## config.mk

```make
export PLATFORM = ihp-sg13g2
export DESIGN_NAME = tlk2711_tx_framer
export DESIGN_NICKNAME = d
export VERILOG_FILES = /design/src/rtl/tlk2711_tx_framer.sv
export SDC_FILE = /design/constraint.sdc
export NUM_CORES = 1
export LEC_CHECK = 0
export BUFFER_PORTS_ARGS = -buffer_cell sg13g2_buf_2
export CAP_MARGIN = 20
export CORE_UTILIZATION = 30
export CTS_CLUSTER_DIAMETER = 150
export DETAILED_ROUTE_END_ITERATION = 10
export GPL_TIMING_DRIVEN = 0
export PLACE_DENSITY = 0.43
export SETUP_SLACK_MARGIN = 0.15
export SLEW_MARGIN = 25
export SYNTH_ARGS = -nofsm -noshare
export SYNTH_HDL_FRONTEND = slang
export SYNTH_SLANG_ARGS = --single-unit
```

## constraint.sdc

```tcl
create_clock -name clk -period 6.72 [get_ports clk]
set_clock_uncertainty 0.15 [all_clocks]
set_input_delay 1.344 -clock clk [delete_from_list [all_inputs] [get_ports clk]]
set_output_delay 1.344 -clock clk [all_outputs]
set_load 0.05 [all_outputs]
```

## src/rtl/tlk2711_tx_framer.sv

```systemverilog
// TLK2711 transmit framer: serialises wide DMA beats into 16-bit link words and
// wraps them in K-code delimited frames with header, number, length and checksum.
module tlk2711_tx_framer #(
  parameter int unsigned DATA_WIDTH  = 64,
  parameter int unsigned SYNC_CYCLES = 100000,
  parameter int unsigned GAP_CYCLES  = 256,
  parameter int unsigned BODY_WORDS  = 435
) (
  input  logic                  clk,
  input  logic                  rst,
  input  logic                  i_soft_reset,
  input  logic                  i_tx_start,
  input  logic                  i_tx_stop,
  input  logic [15:0]           i_last_frame,
  input  logic [15:0]           i_tail_bytes,
  input  logic                  i_s_valid,
  input  logic [DATA_WIDTH-1:0] i_s_data,
  output logic                  o_s_ready,
  output logic                  o_busy,
  output logic                  o_tx_done,
  output logic                  o_underflow,
  output logic [15:0]           o_frame_cnt,
  output logic                  o_2711_tkmsb,
  output logic                  o_2711_tklsb,
  output logic [15:0]           o_2711_txd
);

  localparam int unsigned   HW        = DATA_WIDTH / 16;
  localparam int unsigned   IW        = (HW > 1) ? $clog2(HW) : 1;
  localparam logic [IW-1:0] IDX_LAST  = IW'(HW - 1);
  localparam logic [31:0]   SYNC_LAST = 32'(SYNC_CYCLES - 1);
  localparam logic [31:0]   GAP_LAST  = 32'(GAP_CYCLES - 1);
  localparam logic [31:0]   BODY_LAST = 32'(BODY_WORDS - 1);
  localparam logic [15:0]   BODY_LEN  = 16'(BODY_WORDS * 2);

  localparam logic [3:0] S_IDLE  = 4'd0,  S_SYNC  = 4'd1,  S_SOF  = 4'd2,
                         S_HEAD0 = 4'd3,  S_HEAD1 = 4'd4,  S_SIGN = 4'd5,
                         S_FNUM  = 4'd6,  S_DLEN  = 4'd7,  S_DATA = 4'd8,
                         S_CHK   = 4'd9,  S_EOF   = 4'd10, S_GAP  = 4'd11;

  logic [3:0]            state, state_n;
  logic [31:0]           cnt, cnt_n;
  logic [DATA_WIDTH-1:0] beat;
  logic                  full;
  logic [IW-1:0]         idx;
  logic [15:0]           chk, last_q, tail_q, hw_word, data_word;
  logic [17:0]           word_n;
  logic                  stop_pend, stop_now, to_idle, frame_inc;
  logic                  is_final, idx_last, accept, consume;

  always_comb begin
    hw_word = '0;
    for (int unsigned i = 0; i < HW; i++)
      if (idx == IW'(i)) hw_word = beat[i*16 +: 16];
  end

  assign idx_last  = (idx == IDX_LAST);
  assign data_word = full ? hw_word : '0;
  assign is_final  = (o_frame_cnt == last_q);
  assign stop_now  = stop_pend | i_tx_stop;
  assign o_s_ready = o_busy & (~full | ((state == S_DATA) & idx_last));
  assign accept    = i_s_valid & o_s_ready;
  assign consume   = (state == S_DATA) & full;

  always_comb begin
    state_n   = state;
    cnt_n     = cnt;
    to_idle   = 1'b0;
    frame_inc = 1'b0;
    case (state)
      S_IDLE:  if (i_tx_start) begin state_n = S_SYNC; cnt_n = '0; end
      S_SYNC: begin
        if (stop_now) begin
          state_n = S_IDLE;
          to_idle = 1'b1;
        end else if (cnt == SYNC_LAST) begin
          state_n = S_SOF;
          cnt_n   = '0;
        end else cnt_n = cnt + 32'd1;
      end
      S_SOF:   state_n = S_HEAD0;
      S_HEAD0: state_n = S_HEAD1;
      S_HEAD1: state_n = S_SIGN;
      S_SIGN:  state_n = S_FNUM;
      S_FNUM:  state_n = S_DLEN;
      S_DLEN:  begin state_n = S_DATA; cnt_n = '0; end
      S_DATA: begin
        if (cnt == BODY_LAST) state_n = S_CHK;
        else cnt_n = cnt + 32'd1;
      end
      S_CHK:   state_n = S_EOF;
      S_EOF:   begin state_n = S_GAP; cnt_n = '0; end
      S_GAP: begin
        if (cnt != GAP_LAST) cnt_n = cnt + 32'd1;
        else if (is_final | stop_now) begin
          state_n = S_IDLE;
          to_idle = 1'b1;
        end else begin
          state_n   = S_SOF;
          frame_inc = 1'b1;
        end
      end
      default: state_n = S_IDLE;
    endcase
  end

  // Link word for the current state, registered onto the pins next cycle.
  always_comb begin
    word_n = '0;
    case (state)
      S_SYNC, S_GAP: word_n = {2'b01, 16'hC5BC};
      S_SOF:   word_n = {2'b11, 16'h5CFB};
      S_HEAD0: word_n = {2'b00, 16'hE116};
      S_HEAD1: word_n = {2'b00, 16'hEB90};
      S_SIGN:  word_n = {2'b00, is_final ? 16'h0181 : 16'h0081};
      S_FNUM:  word_n = {2'b00, o_frame_cnt};
      S_DLEN:  word_n = {2'b00, is_final ? tail_q : BODY_LEN};
      S_DATA:  word_n = {2'b00, data_word};
      S_CHK:   word_n = {2'b00, chk};
      S_EOF:   word_n = {2'b11, 16'hFDFE};
      default: word_n = '0;
    endcase
  end

  always_ff @(posedge clk) begin
    if (rst | i_soft_reset) begin
      state       <= S_IDLE;
      cnt         <= '0;
      beat        <= '0;
      full        <= 1'b0;
      idx         <= '0;
      chk         <= '0;
      last_q      <= '0;
      tail_q      <= '0;
      stop_pend   <= 1'b0;
      o_busy      <= 1'b0;
      o_tx_done   <= 1'b0;
      o_underflow <= 1'b0;
      o_frame_cnt <= '0;
      {o_2711_tkmsb, o_2711_tklsb, o_2711_txd} <= '0;
    end else begin
      state     <= state_n;
      cnt       <= cnt_n;
      o_busy    <= (state_n != S_IDLE);
      o_tx_done <= to_idle;
      {o_2711_tkmsb, o_2711_tklsb, o_2711_txd} <= word_n;

      if ((state == S_IDLE) && i_tx_start) begin
        last_q      <= i_last_frame;
        tail_q      <= i_tail_bytes;
        o_frame_cnt <= '0;
        o_underflow <= 1'b0;
      end else begin
        if (frame_inc) o_frame_cnt <= o_frame_cnt + 16'd1;
        if ((state == S_DATA) && !full) o_underflow <= 1'b1;
      end

      if (state_n == S_IDLE) stop_pend <= 1'b0;
      else if ((state != S_IDLE) && i_tx_stop) stop_pend <= 1'b1;

      // A beat accepted on the last half-word refills the gearbox in the same cycle.
      if (consume) begin
        if (idx_last) begin
          full <= 1'b0;
          idx  <= '0;
        end else idx <= idx + IW'(1);
      end
      if (accept) begin
        beat <= i_s_data;
        full <= 1'b1;
        idx  <= '0;
      end

      if (state == S_SOF) chk <= '0;
      else if (state == S_DATA) chk <= chk + data_word;
    end
  end

endmodule
```

==> results.ini, run 1 <==
[cts]
insertion_delay_ns = 0.39
cts.sinks = 189
cts_tree = done
cts_buffer_depth = 3
cts_max_level = 5
path_clk_slew_ns = 0.03
cts_made_buffers = 49
ctsResizeCount = 0
postCtsSetupBuffers = 0
postCtsHoldBufs = 0
clock-root-buffer = buf_8

[sta]
rsz0062_at_grt = false
max_freq_mhz = 277
max_slew.worst_pin.slew_ns = 0.542
period_share = 0.536
tns_ns = 0
slew_violations = 0
drv_fanout = 1
finalSetupViolations = 0
worst_slack_ns = 3.11
finalHoldViolCount = 0
finalCriticalPeriod_ns = 3.61
relSlewSlack = 0.784

[finish]
nets = 1702
final_core_util = 0.379
final_common_cell = nand2_1
layout_common_cells = nand2_1 (263), dfrbpq_1 (189), tiehi (189)
drive_gt1_frac = 0.130
area_growth_pct = 24.6
fin_cells = 1602

[logic_synthesis]
ys_seq_elements = 189
ys.flop_type = dfrbpq_1
synth_top_cell_area_share = 0.499
synthTopCellsByArea = dfrbpq_1 (50%), nand2_1 (10%), a21oi_1 (7.1%), nor2_1 (4.5%), xor2_1 (4.0%)
syn_inst = 1164
yosys_warnings = 1
synth_cell_types = 34
avgSynthCellArea_um2 = 15.9
synth_top_cell_by_area = dfrbpq_1
synth-seq-area-share = 0.499
synth_area_mm2 = 0.0186

[global_routing]
grt_pass1_wl_um = 72000
antenna_found_initial = 0
grt_max_degree = 17
track_usage = 0.0806
grt_pass1_vias = 9589
grt-ovfl-total = 0

[run_status]
violations = fanout limit
status = complete, but fails checks

[min_path]
worst_hold_path_type = register to register
min_path_cells = 2

[placement]
dp_hpwl_um = 39400
dp_slack_ns = 2.98
finalWeightedCongestion = 0.507
dp_cells = 1549
portBuffers = 139

[floorplan]
fp-row-count = 65
die_y_um = 284
die_width_um = 284
taps = 0
fp.dieArea_mm2 = 0.0805
initial_utilization = 0.304
core_area_mm2 = 0.0610
io_pins = 140

[worst_setup_path]
cp.arrival_ns = 2.11
cp-start-kind = register
path_cells = buf_4, buf_1, buf_1, buf_1, nand2_1, o21ai_1, and2_1, buf_2
cp_max_fo = 8
rr_worst_depth = 20
path_class = register to output port
path_common_cell = buf_1
slowest_stage = buf_1
cp_slowest_stage_delay_ns = 0.32
cp-end-kind = output port
cp_data_required_time_ns = 5.23

[power_and_ir_drop]
p_leak_nw = 2440
powerDensity_mw_per_mm2 = 118
power_mw = 2.73
ir_drop_uv = 1740

[detailed_routing]
vias = 8984
drt-total-wl_um = 48900
drtIter0Drc = 416
drc_errors = 0
final_antenna_net_count = 0
wire_per_inst_um = 30.5
firstDrtPassIters = 4
avgViaCountPerCell = 5.61

[run]
max_cap_violations = 0

state kept, by name, summed over array words and instances (netlist names):
signal,flops
o_busy,1
full,1
o_2711_tklsb,1
beat,64
stop_pend,1
last_q,16
idx,2
chk,16
tail_q,16
o_frame_cnt,16
cnt,32
o_2711_tkmsb,1
state,4
o_2711_txd,16
o_tx_done,1
o_underflow,1
worst max-delay path: cells and delay by family (launching register included):
kind / cells / cell delay (ns)
DFF: 1 / 0.17
and+or+nand+nor: 2 / 0.29
AOI/OAI and AO/OA: 1 / 0.15
buffers and inverters: 5 / 1.11
cell families (layout without fill, tap and decap cells):
family | after synthesis | after routing | synth area share
AND/OR/NAND/NOR | 521 | 521 | 0.227
AO/OA/AOI/OAI | 226 | 226 | 0.118
flip-flops | 189 | 189 | 0.499
buffers and inverters | 119 | 368 | 0.0496
XOR/XNOR | 89 | 89 | 0.0696
multiplexers | 19 | 19 | 0.0358
other | 1 | 190 | 0.000391
layer usage:
layer	GRT usage	part of all wire	wire (µm)
Metal5	0	0.00031	15
Metal4	0.000694	0.024	1150
Metal3	0.136	0.47	22900
Metal2	0.191	0.51	24900
area by class of cell:
class	count	area [µm²]
Buffer	98	806
Clock inverter	3	16.3
Multi-Input combinational cell	855	8370
Inverter	21	114
Timing Repair Buffer	197	1680
Sequential cell	189	9260
Tie cell	189	1370
Fill cell	4001	37800
Clock buffer	49	1500
Antenna cell	1	5.44
power by group:
part / switching (mW) / total, mW / internal (mW)
registers: 0.00385 / 1.54 / 1.54
clock network: 0.375 / 1.09 / 0.709
logic: 0.0694 / 0.104 / 0.0342
total: 0.448 / 2.73 / 2.28
metrics by stage:
stage	hold slack [ns]	area, µm²
3_3_place_gp	0.128	21200
3_5_place_dp	0.134	21600
2_1_floorplan	0.112	19900
6_report	0.140	23100
5_1_grt	0.157	23100
4_1_cts	0.142	23100
synth_stat cells (19+ instances only):
cell type / n
xnor2_1: 38
a221oi_1: 19
inv_1: 21
nor2_1: 115
nor3_1: 24
dfrbpq_1: 189
nand2_1: 263
nand3_1: 20
buf_1: 81
o21ai_1: 40
a21oi_1: 146
xor2_1: 51
and2_1: 23
worst paths after layout:
check	end	startpoint	slack (ns)
worst max-delay path	o_s_ready	idx[0]	3.11
worst min-delay path	stop_pend	stop_pend	0.14
worst max register to register	o_frame_cnt[15]	o_frame_cnt[5]	3.72
worst min register to register	stop_pend	stop_pend	0.14
Power figures use the tool's default switching activity.
==> run 2: changes to the inputs <==
Settings changed: ABC_AREA set to 1.
Clock period 6.72 ns to 3.45 ns, I/O delays scaled along.
==> results.ini, run 2 <==
[cts]
cts_made_buffers = 49
cts_max_level = 5
cts_tree = done
insertion_delay_ns = 0.39
postCtsSetupBuffers = 0
clock-root-buffer = buf_8
path_clk_slew_ns = 0.03
cts_buffer_depth = 3
postCtsHoldBufs = 0
ctsResizeCount = 0
cts.sinks = 189

[logic_synthesis]
synthTopCellsByArea = dfrbpq_1 (51%), a21oi_1 (7.6%), o21ai_1 (6.4%), inv_1 (6.0%), nor2_1 (5.0%)
synth_cell_types = 37
yosys_warnings = 1
synth_top_cell_area_share = 0.511
synth_most_common_cell = inv_1
synth_comb_area_leader = simple AND/OR/NAND/NOR gates
syn_inst = 1234
synth-seq-area-share = 0.511
ys.flop_type = dfrbpq_1
synth_area_mm2 = 0.0181
synthXorXnorAreaFrac = 0.0184
ys_seq_elements = 189
synth_top_cell_by_area = dfrbpq_1
synth_common_cells = inv_1 (199), dfrbpq_1 (189), a21oi_1 (152), o21ai_1 (127), nor2_1 (126)
synth_compound_area_frac = 0.178
avgSynthCellArea_um2 = 14.7
synthSimpleGateAreaFrac = 0.196
synthMuxAreaShare = 0

[global_routing]
antenna_found_initial = 0
grt_pass1_wl_um = 69300
grt_pass1_vias = 9750
track_usage = 0.0782
grt-ovfl-total = 0
grt_max_degree = 17

[finish]
area_growth_pct = 24.9
nets = 1766
largest_reg_flops = 64
top_regs = beat x64, cnt x32
seq_area_mm2 = 0.00926
layout_common_cells = inv_1 (202), dfrbpq_1 (189), tiehi (189)
multiInputGateArea_mm2 = 0.00712
drive_gt1_frac = 0.153
top_register = beat
num-fill-cells = 3949
final_common_cell = inv_1
n_antenna_cell = 0

[worst_setup_path]
cp_top_family = simple AND/OR/NAND/NOR gates
rr_worst_depth = 24
reg2reg_slack_ns = 0.61
cp.arrival_ns = 2.95
path_cells = buf_16, nor2_2, nand2_1, inv_2, nor2_1, a22oi_1, nand2_1, nor2_2, buf_8, buf_1, nand2_2, nor2b_2, nand2_2, inv_4, nand2_2, nor2b_2, nand2_2, nor2b_2, nand3_1, nor2_2, nand2_2, nor3_2, nand3b_1, a21oi_1
cp-start-kind = register
cp_data_required_time_ns = 3.56
path_class = register to register
critPathBufInv = 5
r2r_start = state[1]
r2r_end = cnt[31]
path_common_cell = nand2_2
slowest_stage = dfrbpq_1
cp_slowest_stage_delay_ns = 0.20
cp_max_fo = 8
cp-end-kind = register

[power_and_ir_drop]
powerDensity_mw_per_mm2 = 235
p_leak_nw = 2360
swShare = 0.165
p_sw_mw = 0.880
clkPwrFrac = 0.396
cell_internal_pwr_mw = 4.45
p_seq_frac = 0.565
p_comb_frac = 0.039
ir_drop_uv = 5010

[sta]
slew_violations = 0
max_freq_mhz = 352
tns_ns = 0
drv_fanout = 1
max_slew.worst_pin.slew_ns = 0.345
period_share = 0.824
finalCriticalPeriod_ns = 2.84
holdWs_ns = 0.136
finalHoldViolCount = 0
rsz0062_at_grt = false
relSlewSlack = 0.862
finalSetupViolations = 0

[detailed_routing]
drt-metal2-wl_um = 22600
firstDrtPassIters = 4
final_antenna_net_count = 0
vias = 8945
wl_metal3_um = 22800
drt-total-wl_um = 46600
drc_errors = 0
wl_metal4_um = 1190
drtIter0Drc = 399
wire_per_inst_um = 28.0
avgViaCountPerCell = 5.37

[placement]
portBuffers = 139
finalWeightedCongestion = 0.528
dp_hpwl_um = 38200

[min_path]
hold_end = cnt[28]
min_path_cells = 2
hp-start = cnt[28]
worst_hold_path_type = register to register

[run]
max_cap_violations = 0

[run_status]
status = complete, but fails checks
violations = fanout limit

[floorplan]
fp.dieArea_mm2 = 0.0789
initial_utilization = 0.306
io_pins = 140
taps = 0
die_width_um = 281
core_area_mm2 = 0.0593
die_y_um = 281
fp-row-count = 64

-- run 2: layer usage --
metal	global-route usage	up-vias	share of wire
Metal2	0.174	3963	0.49
Metal5	0	-	0
Metal1	-	4895	-
Metal4	0.00444	0	0.026
Metal3	0.138	87	0.49
-- run 2: worst max path at each step --
stage | from | endpoint | slack (ns) | cells past startpoint
2_1_floorplan | i_tx_stop | o_frame_cnt[15] | 1.01 | 16
3_3_place_gp | i_tx_stop | o_frame_cnt[15] | 0.56 | 17
3_5_place_dp | rst | beat[18] | 0.52 | 10
4_1_cts | state[1] | cnt[31] | 0.56 | 24
5_1_grt | state[1] | cnt[31] | 0.30 | 24
6_report | state[1] | cnt[31] | 0.61 | 24
-- run 2: logic make-up (layout without fill, tap and decap cells) --
group,Yosys count,in the layout
XOR/XNOR,23,23
buffers and inverters,273,516
other,1,189
AO/OA/AOI/OAI,338,338
AND/OR/NAND/NOR,410,410
flip-flops,189,189
-- run 2: power by group through the flow --
stage / logic, mW / registers [mW] / clock network [mW]
2_1_floorplan: 0.104 / 3.04 / 0
3_3_place_gp: 0.195 / 3.04 / 0
3_5_place_dp: 0.208 / 3.04 / 0
4_1_cts: 0.209 / 3.01 / 2.16
5_1_grt: 0.237 / 3.01 / 2.27
6_report: 0.207 / 3.01 / 2.11
-- run 2: area by class of cell --
type                            instances  share of cell area
Buffer                                 61              0.0242
Clock inverter                          3            0.000721
Inverter                              212              0.0528
Tie cell                              189              0.0605
Multi-Input combinational cell        771               0.314
Timing Repair Buffer                  191              0.0723
Clock buffer                           49              0.0664
Sequential cell                       189               0.409
-- run 2: through the flow --
stage                     power, mW   util  instances  cell area [µm²]  worst slack [ns]
final                          5.33  0.382       1665            22700             0.608
after global routing           5.51  0.382       1665            22700             0.300
after CTS                      5.38  0.382       1665            22700             0.560
after detailed placement       3.25  0.356       1613            21100             0.523
after global placement         3.24  0.350       1561            20800             0.556
after floorplan                3.14      -       1422            19500              1.01
-- run 2: worst min-delay path, cell delays in order (launching register included) --
cell and delay [ns]:
dfrbpq_1 0.18, a21oi_1 0.05, nor3_1 0.03
==> run 3: changes to the inputs <==
Settings changed: ABC_AREA 1 to 0, PLACE_DENSITY 0.43 to 0.45.
Clock period 3.45 ns to 2.42 ns, I/O delays scaled along.
==> results.ini, run 3 (synthesis gave the netlist of run 1 again) <==
[finish]
area_growth_pct = 32.5
final_common_cell = nand2_1
layout_common_cells = nand2_1 (251), tiehi (189), buf_2 (186)
num-fill-cells = 3898
n_antenna_cell = 0
nets = 1789
final_core_util = 0.403
largest_reg_flops = 64
top_register = beat
fin_cells = 1691
drive_gt1_frac = 0.205
top_regs = beat x64, cnt x32

[power_and_ir_drop]
swShare = 0.164
cell_internal_pwr_mw = 6.36
p_sw_mw = 1.25
p_seq_frac = 0.562
power_mw = 7.61
powerDensity_mw_per_mm2 = 310
p_leak_nw = 2380
clkPwrFrac = 0.397
ir_drop_uv = 6520
p_comb_frac = 0.042

[detailed_routing]
wl_metal4_um = 1350
vias = 9374
drc_errors = 0
wl_metal3_um = 22800
final_antenna_net_count = 0
drt-total-wl_um = 50100
drt-metal2-wl_um = 25900
firstDrtPassIters = 5
drtIter0Drc = 510
avgViaCountPerCell = 5.54
wire_per_inst_um = 29.6

[placement]
portBuffers = 139
dp_cells = 1549
dp_hpwl_um = 38800
finalWeightedCongestion = 0.505

[sta]
drv_fanout = 1
relSlewSlack = 0.771
finalCriticalPeriod_ns = 2.74
max_slew.worst_pin.slew_ns = 0.574
finalSetupViolations = 10
rsz0062_at_grt = true
finalHoldViolCount = 0
period_share = 1.13
max_freq_mhz = 365
worst_slack_ns = -0.320
slew_violations = 0

[floorplan]
io_pins = 140
die_y_um = 284
core_area_mm2 = 0.0610
taps = 0
fp.dieArea_mm2 = 0.0805
initial_utilization = 0.304
fp-row-count = 65
die_width_um = 284

[worst_setup_path]
cp-start-kind = register
path_common_cell = buf_2
slowest_stage = or4_1
cp_data_required_time_ns = 2.52
path_class = register to register
cp.arrival_ns = 2.84
cp_slowest_stage_delay_ns = 0.20
cp-end-kind = register
cp_max_fo = 2

[global_routing]
grt_pass1_wl_um = 73900
grt_max_degree = 17
use_metal4 = 0.00198
use_metal3 = 0.134
busiest_layer = Metal2
grt_pass1_vias = 9882
antenna_found_initial = 1
track_usage = 0.0817
gr-usage-metal2 = 0.198
grt-ovfl-total = 0

[cts]
cts_tree = done
cts_made_buffers = 49
cts_max_level = 5
insertion_delay_ns = 0.39
cts.sinks = 189
path_clk_slew_ns = 0.03
cts_buffer_depth = 3
clock-root-buffer = buf_8

[run_status]
violations = fanout limit, setup timing
status = complete, but fails checks

[min_path]
worst_hold_path_type = primary input to register

[run]
max_cap_violations = 0

## run 3: final cells by class
| cell class | instances | area (µm²) | share of cell area |
|---|---|---|---|
| buffer | 98 | 891 | 0.0362 |
| clock buffer | 52 | 1530 | 0.0620 |
| clock inverter | 3 | 16.3 | 0.000664 |
| inverter | 21 | 118 | 0.00479 |
| multi-input combinational | 855 | 8620 | 0.351 |
| sequential | 189 | 9300 | 0.378 |
| tie | 189 | 1370 | 0.0558 |
| timing repair buffer | 284 | 2760 | 0.112 |
## run 3: worst paths after layout
path               endpoint            start  slack, ns  cells past startpoint
hold reg to reg    beat[62]         beat[62]       0.15                      2
setup / recovery  o_tx_done           cnt[0]      -0.32                     28
setup reg to reg  o_tx_done           cnt[0]      -0.32                     28
hold / removal    last_q[7]  i_last_frame[7]       0.12                      3
## run 3: worst max-delay path, delay by kind of cell (launching register included)
family | cells | cell delay [ns]
and+or+nand+nor | 6 | 0.69
buffers and inverters | 21 | 1.48
AOI/OAI and AO/OA | 1 | 0.09
DFF | 1 | 0.19
## run 3: what timing repair did
item | in CTS | in global routing
setup buffers | 68 | 19
gates resized for setup | 79 | 80
hold buffers | 0 | 0
endpoints found under the setup margin | 120 | 99
pin swaps | 26 | 27
## run 3: power groups by stage
| stage | logic, mW | clock network [mW] | registers, mW |
|---|---|---|---|
| finish | 0.316 | 3.02 | 4.28 |
| global placement | 0.270 | 0 | 4.31 |
| CTS | 0.303 | 3.07 | 4.27 |
| detailed placement | 0.289 | 0 | 4.32 |
| global route | 0.356 | 3.22 | 4.27 |
| floorplan | 0.137 | 0 | 4.31 |
## run 3: stage by stage
| step | setup TNS, ns | hold slack [ns] | area (µm²) | worst slack [ns] |
|---|---|---|---|---|
| 5_1_grt | -3.50 | 0.0687 | 24600 | -0.478 |
| 3_3_place_gp | -10.46 | 0.134 | 21200 | -0.365 |
| 6_report | -1.05 | 0.121 | 24600 | -0.320 |
| 3_5_place_dp | -29.58 | 0.139 | 21600 | -0.628 |
| 4_1_cts | -0.635 | 0.0731 | 24100 | -0.151 |
| 2_1_floorplan | -0.101 | 0.122 | 20000 | -0.0610 |
## run 3: per-layer routing
metal,share of wire,up-vias
Metal1,-,4950
Metal2,0.52,4271
Metal3,0.45,149
Metal4,0.027,4
Metal5,0.00066,-
